## config.mk

```make
export PLATFORM = asap7
export DESIGN_NAME = led_matrix_scan_ctrl
export DESIGN_NICKNAME = d
export VERILOG_FILES = /design/src/rtl/led_matrix_pkg.sv /design/src/rtl/led_matrix_scan_ctrl_timebase.sv /design/src/rtl/led_matrix_scan_ctrl.sv
export SDC_FILE = /design/constraint.sdc
export NUM_CORES = 1
export LEC_CHECK = 0
export BUFFER_PORTS_ARGS = -buffer_cell BUFx3_ASAP7_75t_R
export CAP_MARGIN = 40
export CORE_MARGIN = 2.5
export CORE_UTILIZATION = 65
export CORNER = TC
export CTS_BUF_LIST = BUFx8_ASAP7_75t_R
export DETAILED_ROUTE_END_ITERATION = 10
export GPL_ROUTABILITY_DRIVEN = 0
export PLACE_DENSITY = 0.94
export SYNTH_ARGS = -nofsm -noshare
export SYNTH_HDL_FRONTEND = slang
export SYNTH_SLANG_ARGS = --single-unit
```

## constraint.sdc

```tcl
# times in ps, capacitances in fF
create_clock -name i_CLK -period 510 [get_ports i_CLK]
set_clock_uncertainty 5 [all_clocks]
set_input_delay 102 -clock i_CLK [delete_from_list [all_inputs] [get_ports i_CLK]]
set_output_delay 102 -clock i_CLK [all_outputs]
set_load 2 [all_outputs]
```

## src/rtl/led_matrix_pkg.sv

```systemverilog
// Shared constants, types and helpers for the 8x8 LED matrix scan controller.
package led_matrix_pkg;

  localparam int LED_ROWS   = 8;
  localparam int LED_COLS   = 8;
  localparam int PWM_PHASES = 16;
  localparam int FRAME_W    = 64;

  typedef logic [FRAME_W-1:0]  frame_t;
  typedef logic [LED_COLS-1:0] row_bits_t;
  typedef logic [2:0]          row_idx_t;

  // Row r of a frame occupies bits [8r+7:8r]; bit c is column c.
  function automatic row_bits_t row_slice(input frame_t frame, input row_idx_t row);
    return frame[int'(row)*LED_COLS +: LED_COLS];
  endfunction

endpackage

```

## src/rtl/led_matrix_scan_ctrl_timebase.sv

```systemverilog
// Row-slot timebase: prescaler, PWM phase, row counter and frame wrap strobe.
module scan_timebase
  import led_matrix_pkg::*;
#(
  parameter int PRESCALE = 1024,
  parameter int PHASES   = 16
) (
  input  logic                        clk_i,
  input  logic                        rst_n_i,
  input  logic                        enable_i,
  output logic [$clog2(PRESCALE)-1:0] cnt_o,
  output logic [$clog2(PHASES)-1:0]   phase_o,
  output logic                        tick_o,
  output row_idx_t                    row_idx_o,
  output logic                        frame_wrap_o
);

  localparam int CW   = $clog2(PRESCALE);
  localparam int PW   = $clog2(PHASES);
  localparam int SLOT = PRESCALE / PHASES;

  logic [CW-1:0] cnt_q, cnt_d;
  row_idx_t      row_q, row_d;

  assign tick_o       = enable_i && (cnt_q == CW'(PRESCALE - 1));
  assign frame_wrap_o = tick_o && (row_q == 3'd7);
  assign phase_o      = PW'(cnt_q / CW'(SLOT));
  assign cnt_o        = cnt_q;
  assign row_idx_o    = row_q;

  // Disabled means parked at row 0, count 0 so a re-enable starts a clean frame.
  always_comb begin
    cnt_d = cnt_q;
    row_d = row_q;
    if (!enable_i) begin
      cnt_d = '0;
      row_d = '0;
    end else if (tick_o) begin
      cnt_d = '0;
      row_d = row_q + 3'd1;
    end else begin
      cnt_d = cnt_q + CW'(1);
    end
  end

  always_ff @(posedge clk_i) begin
    if (!rst_n_i) begin
      cnt_q <= '0;
      row_q <= '0;
    end else begin
      cnt_q <= cnt_d;
      row_q <= row_d;
    end
  end

endmodule

```

## src/rtl/led_matrix_scan_ctrl.sv

```systemverilog
// Double-buffered 8x8 LED matrix scanner with per-frame PWM brightness.
module led_matrix_scan_ctrl
  import led_matrix_pkg::*;
#(
  parameter int PRESCALE   = 1024,
  parameter int PWM_PHASES = 16
) (
  input  logic        i_CLK,
  input  logic        i_RST_N,
  input  logic        i_ENABLE,
  input  logic [63:0] i_FRAME,
  input  logic        i_FRAME_VALID,
  output logic        o_FRAME_READY,
  input  logic [3:0]  i_BRIGHT,
  output logic [7:0]  o_ROWS,
  output logic [7:0]  o_COLS,
  output logic [2:0]  o_ROW_IDX,
  output logic        o_FRAME_START
);

  localparam int CW = $clog2(PRESCALE);

  logic [CW-1:0] cnt;
  logic [3:0]    phase;
  logic          tick;
  row_idx_t      rowIdx;
  logic          frameWrap;
  logic          unusedTick;

  scan_timebase #(
    .PRESCALE (PRESCALE),
    .PHASES   (PWM_PHASES)
  ) u_timebase (
    .clk_i        (i_CLK),
    .rst_n_i      (i_RST_N),
    .enable_i     (i_ENABLE),
    .cnt_o        (cnt),
    .phase_o      (phase),
    .tick_o       (tick),
    .row_idx_o    (rowIdx),
    .frame_wrap_o (frameWrap)
  );

  assign unusedTick = tick;

  frame_t     pending_q, pending_d;
  frame_t     active_q, active_d;
  logic       pendFull_q, pendFull_d;
  logic [3:0] bright_q, bright_d;
  logic       enablePrev_q;
  logic       frameStart_q, frameStart_d;
  logic [7:0] rows_q, rows_d;
  logic [7:0] cols_q, cols_d;
  row_idx_t   rowIdx_q, rowIdx_d;

  logic accept;
  logic loadEvt;

  assign o_FRAME_READY = !pendFull_q && i_RST_N;
  assign accept        = i_FRAME_VALID && o_FRAME_READY;
  // While dark there is no frame to tear, so a pending frame swaps in at once.
  assign loadEvt       = frameWrap || (!i_ENABLE && pendFull_q);

  always_comb begin
    pending_d  = pending_q;
    pendFull_d = pendFull_q;
    active_d   = active_q;
    bright_d   = bright_q;
    if (accept) begin
      pending_d  = i_FRAME;
      pendFull_d = 1'b1;
    end
    if (loadEvt) begin
      bright_d = i_BRIGHT;
      if (pendFull_q) begin
        active_d   = pending_q;
        pendFull_d = 1'b0;
      end
    end
  end

  // Drive pins from pre-edge scan state; the cnt==0 slot is a blanking gap.
  always_comb begin
    rows_d       = '0;
    cols_d       = '0;
    rowIdx_d     = '0;
    frameStart_d = frameWrap || (i_ENABLE && !enablePrev_q);
    if (i_ENABLE) begin
      rowIdx_d = rowIdx;
      if (cnt != '0) begin
        rows_d = 8'b1 << rowIdx;
        if (phase < bright_q) begin
          cols_d = row_slice(active_q, rowIdx);
        end
      end
    end
  end

  always_ff @(posedge i_CLK) begin
    if (!i_RST_N) begin
      pending_q    <= '0;
      pendFull_q   <= 1'b0;
      active_q     <= '0;
      bright_q     <= '0;
      enablePrev_q <= 1'b0;
      frameStart_q <= 1'b0;
      rows_q       <= '0;
      cols_q       <= '0;
      rowIdx_q     <= '0;
    end else begin
      pending_q    <= pending_d;
      pendFull_q   <= pendFull_d;
      active_q     <= active_d;
      bright_q     <= bright_d;
      enablePrev_q <= i_ENABLE;
      frameStart_q <= frameStart_d;
      rows_q       <= rows_d;
      cols_q       <= cols_d;
      rowIdx_q     <= rowIdx_d;
    end
  end

  assign o_ROWS        = rows_q;
  assign o_COLS        = cols_q;
  assign o_ROW_IDX     = rowIdx_q;
  assign o_FRAME_START = frameStart_q;

endmodule

```

==> results.yml, run 1 <==
outcome:
  status: "complete, no violations"
placement:
  numPortBuffers: 92
  pre_cts_ws_ps: 123.6
  placed_cells: 912
  dp_hpwl_mm: 1.461
flow_run:
  maxCapViolations: 0
drt:
  initialDrtViolationCount: 245
  wl_per_cell_microns: 2.198
  m4_wirelength_microns: 237
  routed_wl_mm: 2.073
  drt-pass1-iter-count: 4
  vias_per_cell: 7.487
  m3_wirelength_microns: 998
  m2_length_microns: 751
  drc: 0
  top_layer: "M5"
  ant_nets: 0
  vias: 7060
clock_tree:
  clk-insertion-delay-late_ps: 63
  cts_buffer_depth: 2
  cts_setup_buffers: 0
  ctsResizeCount: 0
  ctsHoldBuffers: 0
  clk_pin_slew_ps: 17
  cts_tree: "built"
  cts_num_sinks: 167
  numCtsBuffers: 17
  cts_root_buf: "BUFx8"
  cts_max_level: 4
yosys:
  yosys_register_bits: 167
  syn_area_sq_um: 106.9
  yosysSeqAreaShare_pct: 45.57
  synth_warnings: 1
  synthesis.instances: 787
  avgSynthCellArea_sq_um: 0.1358
  synth_nets: 859
  synthDistinctLibCells: 27
timing:
  finalHoldViolations: 0
  rsz0062_at_grt: "false"
  max_freq_ghz: 2.583
  setup_viol: 0
  post-route-min-period_ps: 387.2
  worst_slack_ps: 122.9
  relSlewSlack_pct: 25.23
  min_period_over_period_pct: 75.91
  final_max_slew_viol_count: 0
  worst_pin_slew_ps: 239.3
  finalSetupTns_ps: 0
min_path:
  hold_path.class: "reg -> reg"
die:
  fp.dieArea_sq_um: 317.6
  floorplan.io_pins: 93
  num_rows: 46
  core_area_sq_um: 158.3
  start_util_pct: 67.52
  fp.dieW_microns: 17.82
  die_y_microns: 17.82
final_layout:
  fill_cells: 684
  regArea_sq_um: 48.71
  antenna_cells: 0
  fin_nets: 911
  multi_input_area_sq_um: 47.17
  layout.cells.non_filler: 943
  drive_gt1_share_pct: 29.85
  area_delta_synth_final_pct: 10.14
power:
  power.ir.vdd_worst_mv: 2.171
  p_leak_nw: 104.1
  power_density_nw_per_um2: 6875
worst_setup_path:
  max_stage_delay_ps: 114
  end_kind: "register"
  cp.arrival_ps: 424
  critPathKind: "reg -> reg"
  start_kind: "register"
  worstPathRequired_ps: 547
  crit_fanout: 64
  path_cells: "OR3x1 > OR4x1 > OA21x2 > BUFx6f > AOI221x1"
  slowest_stage: "DFFHQNx1"
global_route:
  track_usage_pct: 7.943
  grt_start_max_net_pins: 70
  grt_pass1_wl_mm: 3.327
  grt_pass1_vias: 6570
  grt_overflow_total: 0
==> where the power goes <==
| group | switching, mW | leakage (nW) | internal (mW) |
|---|---|---|---|
| Combinational | 0.0478 | 61.2 | 0.0504 |
| Sequential | 0.0150 | 37.3 | 0.419 |
| Clock | 0.132 | 5.65 | 0.145 |
| Total | 0.195 | 104 | 0.614 |
==> cells in the mapped netlist <==
master / number / share of area (%)
AO211x2: 1 / 0.22
BUFx6f: 6 / 0.82
AND3x1: 73 / 6.0
AO21x1: 64 / 5.2
NAND2x1: 37 / 3.0
AO32x1: 2 / 0.22
OR2x2: 4 / 0.33
AND2x2: 72 / 5.9
INVx1: 128 / 5.2
OR5x1: 1 / 0.11
XOR2x2: 2 / 0.30
XNOR2x2: 2 / 0.30
AO222x2: 1 / 0.16
OR4x1: 2 / 0.19
BUFx3: 1 / 0.082
AOI221x1: 64 / 12
OAI21x1: 6 / 0.65
BUFx2: 61 / 4.2
AOI21x1: 3 / 0.33
DFFHQNx1: 167 / 46
OR3x1: 23 / 1.9
OA21x2: 1 / 0.095
OA211x2: 38 / 4.1
NOR2x1: 4 / 0.33
NOR3x1: 1 / 0.15
AO221x1: 4 / 0.55
AND4x1: 19 / 1.8
==> logic make-up after synthesis <==
| logic type | Yosys count | synth area share, % |
|---|---|---|
| simple gates | 236 | 19.70 |
| buf+inv | 196 | 10.30 |
| compound gates | 184 | 23.83 |
| flops | 167 | 45.57 |
| xor+xnor | 4 | 0.6003 |
==> state kept, by name, summed over array words and instances (netlist names) <==
| signal | cells |
|---|---|
| o_ROWS | 8 |
| bright_q | 4 |
| pending_q | 64 |
| u_timebase.cnt_o | 10 |
| o_FRAME_START | 1 |
| pendFull_q | 1 |
| o_ROW_IDX | 3 |
| u_timebase.row_idx_o | 3 |
| o_COLS | 8 |
| active_q | 64 |
| enablePrev_q | 1 |
==> critical path: cells and delay by family (launching register included) <==
kind	cells	cell delay, ps
DFF	1	114
AOI/OAI and AO/OA	2	61
and+or+nand+nor	2	99
buffers and inverters	1	28
==> final timing paths <==
| check | to | start | slack, ps | cells past startpoint |
|---|---|---|---|---|
| setup / recovery | active_q[3]$_SDFFE_PN0P_ | u_timebase.row_idx_o[0]$_SDFFE_PN0P_ | 123 | 5 |
| hold / removal | o_FRAME_START$_SDFF_PN0_ | enablePrev_q$_SDFF_PN0_ | 47 | 1 |
| setup reg to reg | active_q[3]$_SDFFE_PN0P_ | u_timebase.row_idx_o[0]$_SDFFE_PN0P_ | 123 | 5 |
| hold reg to reg | o_FRAME_START$_SDFF_PN0_ | enablePrev_q$_SDFF_PN0_ | 47 | 1 |
==> cells in the final DEF (no fill, tap or decap), types with 2 or more instances in the layout <==
cell	count
OR2x2	4
XNOR2x2	2
INVx2	5
BUFx8	21
AO221x1	4
NAND2x1	37
AOI221x1	64
AND3x1	73
AO32x1	2
XOR2x2	2
OA211x2	38
AND4x1	19
INVx3	3
INVx1	128
AOI21x1	3
AO21x1	64
AND2x2	72
INVx4	2
OAI21x1	6
OR3x1	23
BUFx3	98
OR4x1	2
DFFHQNx1	166
NOR2x1	4
BUFx6f	2
==> routing by layer <==
layer	GRT usage [%]	vias up
M6	0	0
M1	-	2787
M7	0	-
M5	2.748	0
M3	15.44	447
M2	17.27	3751
M4	3.247	75
==> metrics by stage <==
step           power (mW)  utilization [%]  area, sq um  hold WS, ps
2_1_floorplan      0.5242                -        106.9        47.77
3_3_place_gp       0.5410            71.43        113.1        48.50
3_5_place_dp       0.5436            71.63        113.4        50.09
4_1_cts            0.8096            74.36        117.7        46.25
5_1_grt            0.8281            74.36        117.7        47.42
6_report           0.8092            74.36        117.7        47.00
==> layout make-up <==
| class | count | area share [%] |
|---|---|---|
| Timing Repair Buffer | 101 | 7.804 |
| Clock inverter | 10 | 0.5574 |
| Multi-Input combinational cell | 424 | 40.07 |
| Tap cell | 92 | 2.279 |
| Sequential cell | 167 | 41.38 |
| Clock buffer | 21 | 3.122 |
| Inverter | 128 | 4.781 |
No activity file was read; power rests on OpenSTA's default activity.
==> inputs of run 2 (changes only) <==
Settings changed: CORE_UTILIZATION 65 to 60, PLACE_DENSITY 0.94 to 0.88.
Clock period 510 ps to 400 ps, I/O delays scaled along.
==> results.yml, run 2 (synthesis results as in run 1) <==
die:
  core_area_sq_um: 172.2
  start_util_pct: 62.08
  num_rows: 48
  fp.dieW_microns: 18.35
  die_y_microns: 18.35
  fp.dieArea_sq_um: 336.6
  floorplan.io_pins: 93
power:
  power_density_nw_per_um2: 8683
  seqPwrFrac_pct: 53.8
  clkPwrFrac_pct: 34.1
  power.ir.vdd_worst_mv: 2.960
  swShare_pct: 26.00
  switchingPower_mw: 0.2667
  p_leak_nw: 104.4
  p_int_mw: 0.7587
  comb_power_share_pct: 12.1
  total_power_mw: 1.025
timing:
  post-route-min-period_ps: 355.2
  setup_viol: 0
  final_max_slew_viol_count: 0
  worst_pin_slew_ps: 232.0
  relSlewSlack_pct: 27.51
  finalSetupTns_ps: 0
  min_period_over_period_pct: 88.79
  max_freq_ghz: 2.816
  rsz0062_at_grt: "false"
  finalHoldViolations: 0
outcome:
  status: "complete, no violations"
final_layout:
  area_delta_synth_final_pct: 10.51
  drive_gt1_share_pct: 30.49
  final_cell_mix: "166 x DFFHQNx1, 126 x INVx1, 99 x BUFx3, 73 x AND3x1, 72 x AND2x2"
  fin_nets: 915
  antenna_cells: 0
  post-route-util_pct: 68.60
  final_common_cell: "DFFHQNx1"
  post-route-cell-area_sq_um: 118.1
  fill_cells: 804
global_route:
  grt_overflow_total: 0
  grt_start_max_net_pins: 72
  track_usage_pct: 7.147
  grt_pass1_wl_mm: 3.215
  grt_pass1_vias: 6479
worst_setup_path:
  end_kind: "register"
  critPathKind: "reg -> reg"
  cp.arrival_ps: 402
  worstPathRequired_ps: 447
  start_kind: "register"
  crit_fanout: 64
clock_tree:
  numCtsBuffers: 17
  cts_num_sinks: 167
  clk-insertion-delay-late_ps: 64
  cts_root_buf: "BUFx8"
  ctsResizeCount: 0
  cts_max_level: 4
  cts_tree: "built"
  cts_buffer_depth: 2
  ctsHoldBuffers: 0
  cts_setup_buffers: 0
  clk_pin_slew_ps: 18
min_path:
  hold_path.class: "in -> reg"
placement:
  numPortBuffers: 92
  dp_hpwl_mm: 1.445
  dpl_cell_area_sq_um: 113.8
drt:
  routed_wl_mm: 1.986
  ant_nets: 0
  wl_per_cell_microns: 2.086
  vias: 6835
  drt-pass1-iter-count: 4
  initialDrtViolationCount: 236
  drc: 0
  vias_per_cell: 7.180
flow_run:
  maxCapViolations: 0
run 2: stage by stage:
stage | hold slack, ps | setup slack (ps) | std cells
floorplan | 47.77 | 101.9 | 787
global placement | 48.55 | 95.54 | 920
detailed placement | 49.76 | 89.37 | 920
CTS | 26.67 | 81.31 | 952
global route | 23.97 | 54.37 | 952
finish | 29.26 | 44.83 | 952
run 2: worst max-delay path, cell delays in order (launching register included):
cell	delay, ps
DFFHQNx1	72
OR5x1	71
OR4x1	51
OAI21x1	17
BUFx6f	37
AOI221x1	39
run 2: worst paths after layout:
kind | startpoint | end | slack, ps | cells after the start
worst min-delay path | i_FRAME[36] | pending_q[36]$_SDFFE_PN0P_ | 29 | 2
worst min register to register | enablePrev_q$_SDFF_PN0_ | o_FRAME_START$_SDFF_PN0_ | 49 | 1
worst max register to register | u_timebase.cnt_o[0]$_SDFF_PP0_ | active_q[6]$_SDFFE_PN0P_ | 45 | 5
worst max-delay path | u_timebase.cnt_o[0]$_SDFF_PP0_ | active_q[6]$_SDFFE_PN0P_ | 45 | 5
run 2: per-layer routing:
| layer | share of wire, % | track usage [%] | routed length [microns] |
|---|---|---|---|
| M2 | 40 | 16.13 | 790 |
| M3 | 46 | 13.02 | 911 |
| M4 | 10 | 3.478 | 201 |
| M5 | 4.1 | 2.416 | 82 |
| M6 | 0 | 0 | 0 |
| M7 | 0 | 0 | 0 |
run 2: power by group through the flow:
stage	logic (mW)	clock network, mW	registers, mW
2_1_floorplan	0.102	0	0.566
3_3_place_gp	0.121	0	0.569
3_5_place_dp	0.124	0	0.569
4_1_cts	0.124	0.351	0.552
5_1_grt	0.130	0.366	0.553
6_report	0.124	0.349	0.552
run 2: layout make-up:
cell class	instances	area (sq um)	share of cell area [%]
clock inverters	15	1.283	1.086
repair buffers	105	9.535	8.074
inverters	128	5.628	4.765
clock buffers	17	2.974	2.519
well taps	96	2.799	2.370
flip-flops and latches	167	48.71	41.25
multi-input cells	424	47.17	39.94
==> inputs of run 3 (changes only) <==
Settings changed: PLACE_DENSITY 0.88 to 0.91.
==> results.yml, run 3 (synthesis results as in run 1) <==
outcome:
  status: "complete, no violations"
timing:
  finalSetupTns_ps: 0
  worst_pin_slew_ps: 179.4
  finalHoldViolations: 0
  min_period_over_period_pct: 80.87
  max_freq_ghz: 3.091
  setup_viol: 0
  relSlewSlack_pct: 43.93
  post-route-min-period_ps: 323.5
  final_max_slew_viol_count: 0
  rsz0062_at_grt: "false"
die:
  start_util_pct: 62.08
  fp.dieArea_sq_um: 336.6
  die_y_microns: 18.35
  floorplan.io_pins: 93
  num_rows: 48
  core_area_sq_um: 172.2
  fp.dieW_microns: 18.35
clock_tree:
  cts_buffer_depth: 2
  ctsResizeCount: 0
  numCtsBuffers: 17
  clk_pin_slew_ps: 19
  cts_max_level: 4
  cts_root_buf: "BUFx8"
  clk-insertion-delay-late_ps: 64
  ctsHoldBuffers: 0
  cts_setup_buffers: 0
  cts_tree: "built"
  cts_num_sinks: 167
global_route:
  track_usage_pct: 7.063
  grt_pass1_wl_mm: 3.138
  grt_start_max_net_pins: 72
  grt_overflow_total: 0
  grt_pass1_vias: 6374
worst_setup_path:
  cp.arrival_ps: 370
  cp_num_buf_inv: 1
  r2r_start: "u_timebase.cnt_o[0]$_SDFF_PP0_"
  path_cells: "OR5x1 > OR4x1 > OAI21x1 > BUFx3 > AOI221x1"
  max_stage_delay_ps: 72
  crit_fanout: 27
  cp_top_family: "simple AND/OR/NAND/NOR gates"
  worstPathRequired_ps: 446
  rr_worst_depth: 5
  start_kind: "register"
  slowest_stage: "OR5x1"
  critPathKind: "reg -> reg"
  crit_start: "u_timebase.cnt_o[0]$_SDFF_PP0_"
  r2r_setup_slack_ps: 77
  cp-endpoint: "active_q[60]$_SDFFE_PN0P_"
  r2r_end: "active_q[60]$_SDFFE_PN0P_"
  crit_cells: 5
  end_kind: "register"
final_layout:
  antenna_cells: 0
  post-route-cell-area_sq_um: 118.2
  drive_gt1_share_pct: 30.46
  regArea_sq_um: 48.71
  final_common_cell: "DFFHQNx1"
  multi_input_area_sq_um: 47.17
  fin_nets: 916
  layout.cells.non_filler: 953
  fill_cells: 830
  final_cell_mix: "166 x DFFHQNx1, 127 x INVx1, 101 x BUFx3, 73 x AND3x1, 72 x AND2x2"
  area_delta_synth_final_pct: 10.64
min_path:
  hold_path.class: "in -> reg"
flow_run:
  maxCapViolations: 0
placement:
  dpl_cell_area_sq_um: 113.9
  numPortBuffers: 92
  dp_hpwl_mm: 1.395
  placed_cells: 921
power:
  seqPwrFrac_pct: 53.6
  p_int_mw: 0.7713
  power.ir.vdd_worst_mv: 3.050
  swShare_pct: 25.14
  p_leak_nw: 104.6
  power_density_nw_per_um2: 8714
  clkPwrFrac_pct: 34.3
  comb_power_share_pct: 12.1
  switchingPower_mw: 0.2590
drt:
  m2_length_microns: 788
  initialDrtViolationCount: 273
  m3_wirelength_microns: 890
  drc: 0
  wl_per_cell_microns: 2.078
  m4_wirelength_microns: 185
  drt-pass1-iter-count: 4
  ant_nets: 0
  vias: 6812
  vias_per_cell: 7.148
  routed_wl_mm: 1.980
  top_layer: "M5"
run 3: routing by layer:
| layer | vias to the layer above | track usage [%] |
|---|---|---|
| M1 | 2798 | - |
| M2 | 3611 | 15.69 |
| M3 | 335 | 12.60 |
| M4 | 68 | 3.007 |
| M5 | 0 | 3.489 |
| M6 | 0 | 0 |
| M7 | - | 0 |
run 3: worst min path at each step:
stage / slack (ps) / startpoint / cells after the start / end
2_1_floorplan: 48 / enablePrev_q$_SDFF_PN0_ / 1 / o_FRAME_START$_SDFF_PN0_
3_3_place_gp: 50 / enablePrev_q$_SDFF_PN0_ / 1 / o_FRAME_START$_SDFF_PN0_
3_5_place_dp: 49 / enablePrev_q$_SDFF_PN0_ / 1 / o_FRAME_START$_SDFF_PN0_
4_1_cts: 27 / i_FRAME[30] / 2 / pending_q[30]$_SDFFE_PN0P_
5_1_grt: 25 / i_FRAME[26] / 2 / pending_q[26]$_SDFFE_PN0P_
6_report: 29 / i_FRAME[26] / 2 / pending_q[26]$_SDFFE_PN0P_
run 3: per-stage QoR:
stage | setup WS (ps) | hold WS, ps | util (%) | total power, mW
after floorplan | 101.9 | 47.77 | - | 0.6683
after global placement | 80.19 | 50.44 | 66.18 | 0.6913
after detailed placement | 76.22 | 49.49 | 66.18 | 0.6932
after CTS | 81.88 | 27.04 | 68.68 | 1.033
after global routing | 70.26 | 24.64 | 68.68 | 1.055
final | 76.52 | 28.65 | 68.68 | 1.030
run 3: layout make-up:
type / instances / share of cell area, %
clock inverter: 13 / 0.8385
tap: 96 / 2.367
sequential: 167 / 41.20
multi-input combinational: 424 / 39.89
timing repair buffer: 106 / 8.138
inverter: 128 / 4.760
clock buffer: 19 / 2.811
run 3: power by group through the flow:
stage	logic [mW]	clock network (mW)	registers (mW)
floorplan	0.102	0	0.566
global placement	0.122	0	0.569
detailed placement	0.124	0	0.569
CTS	0.125	0.356	0.553
global route	0.131	0.371	0.553
finish	0.125	0.354	0.552
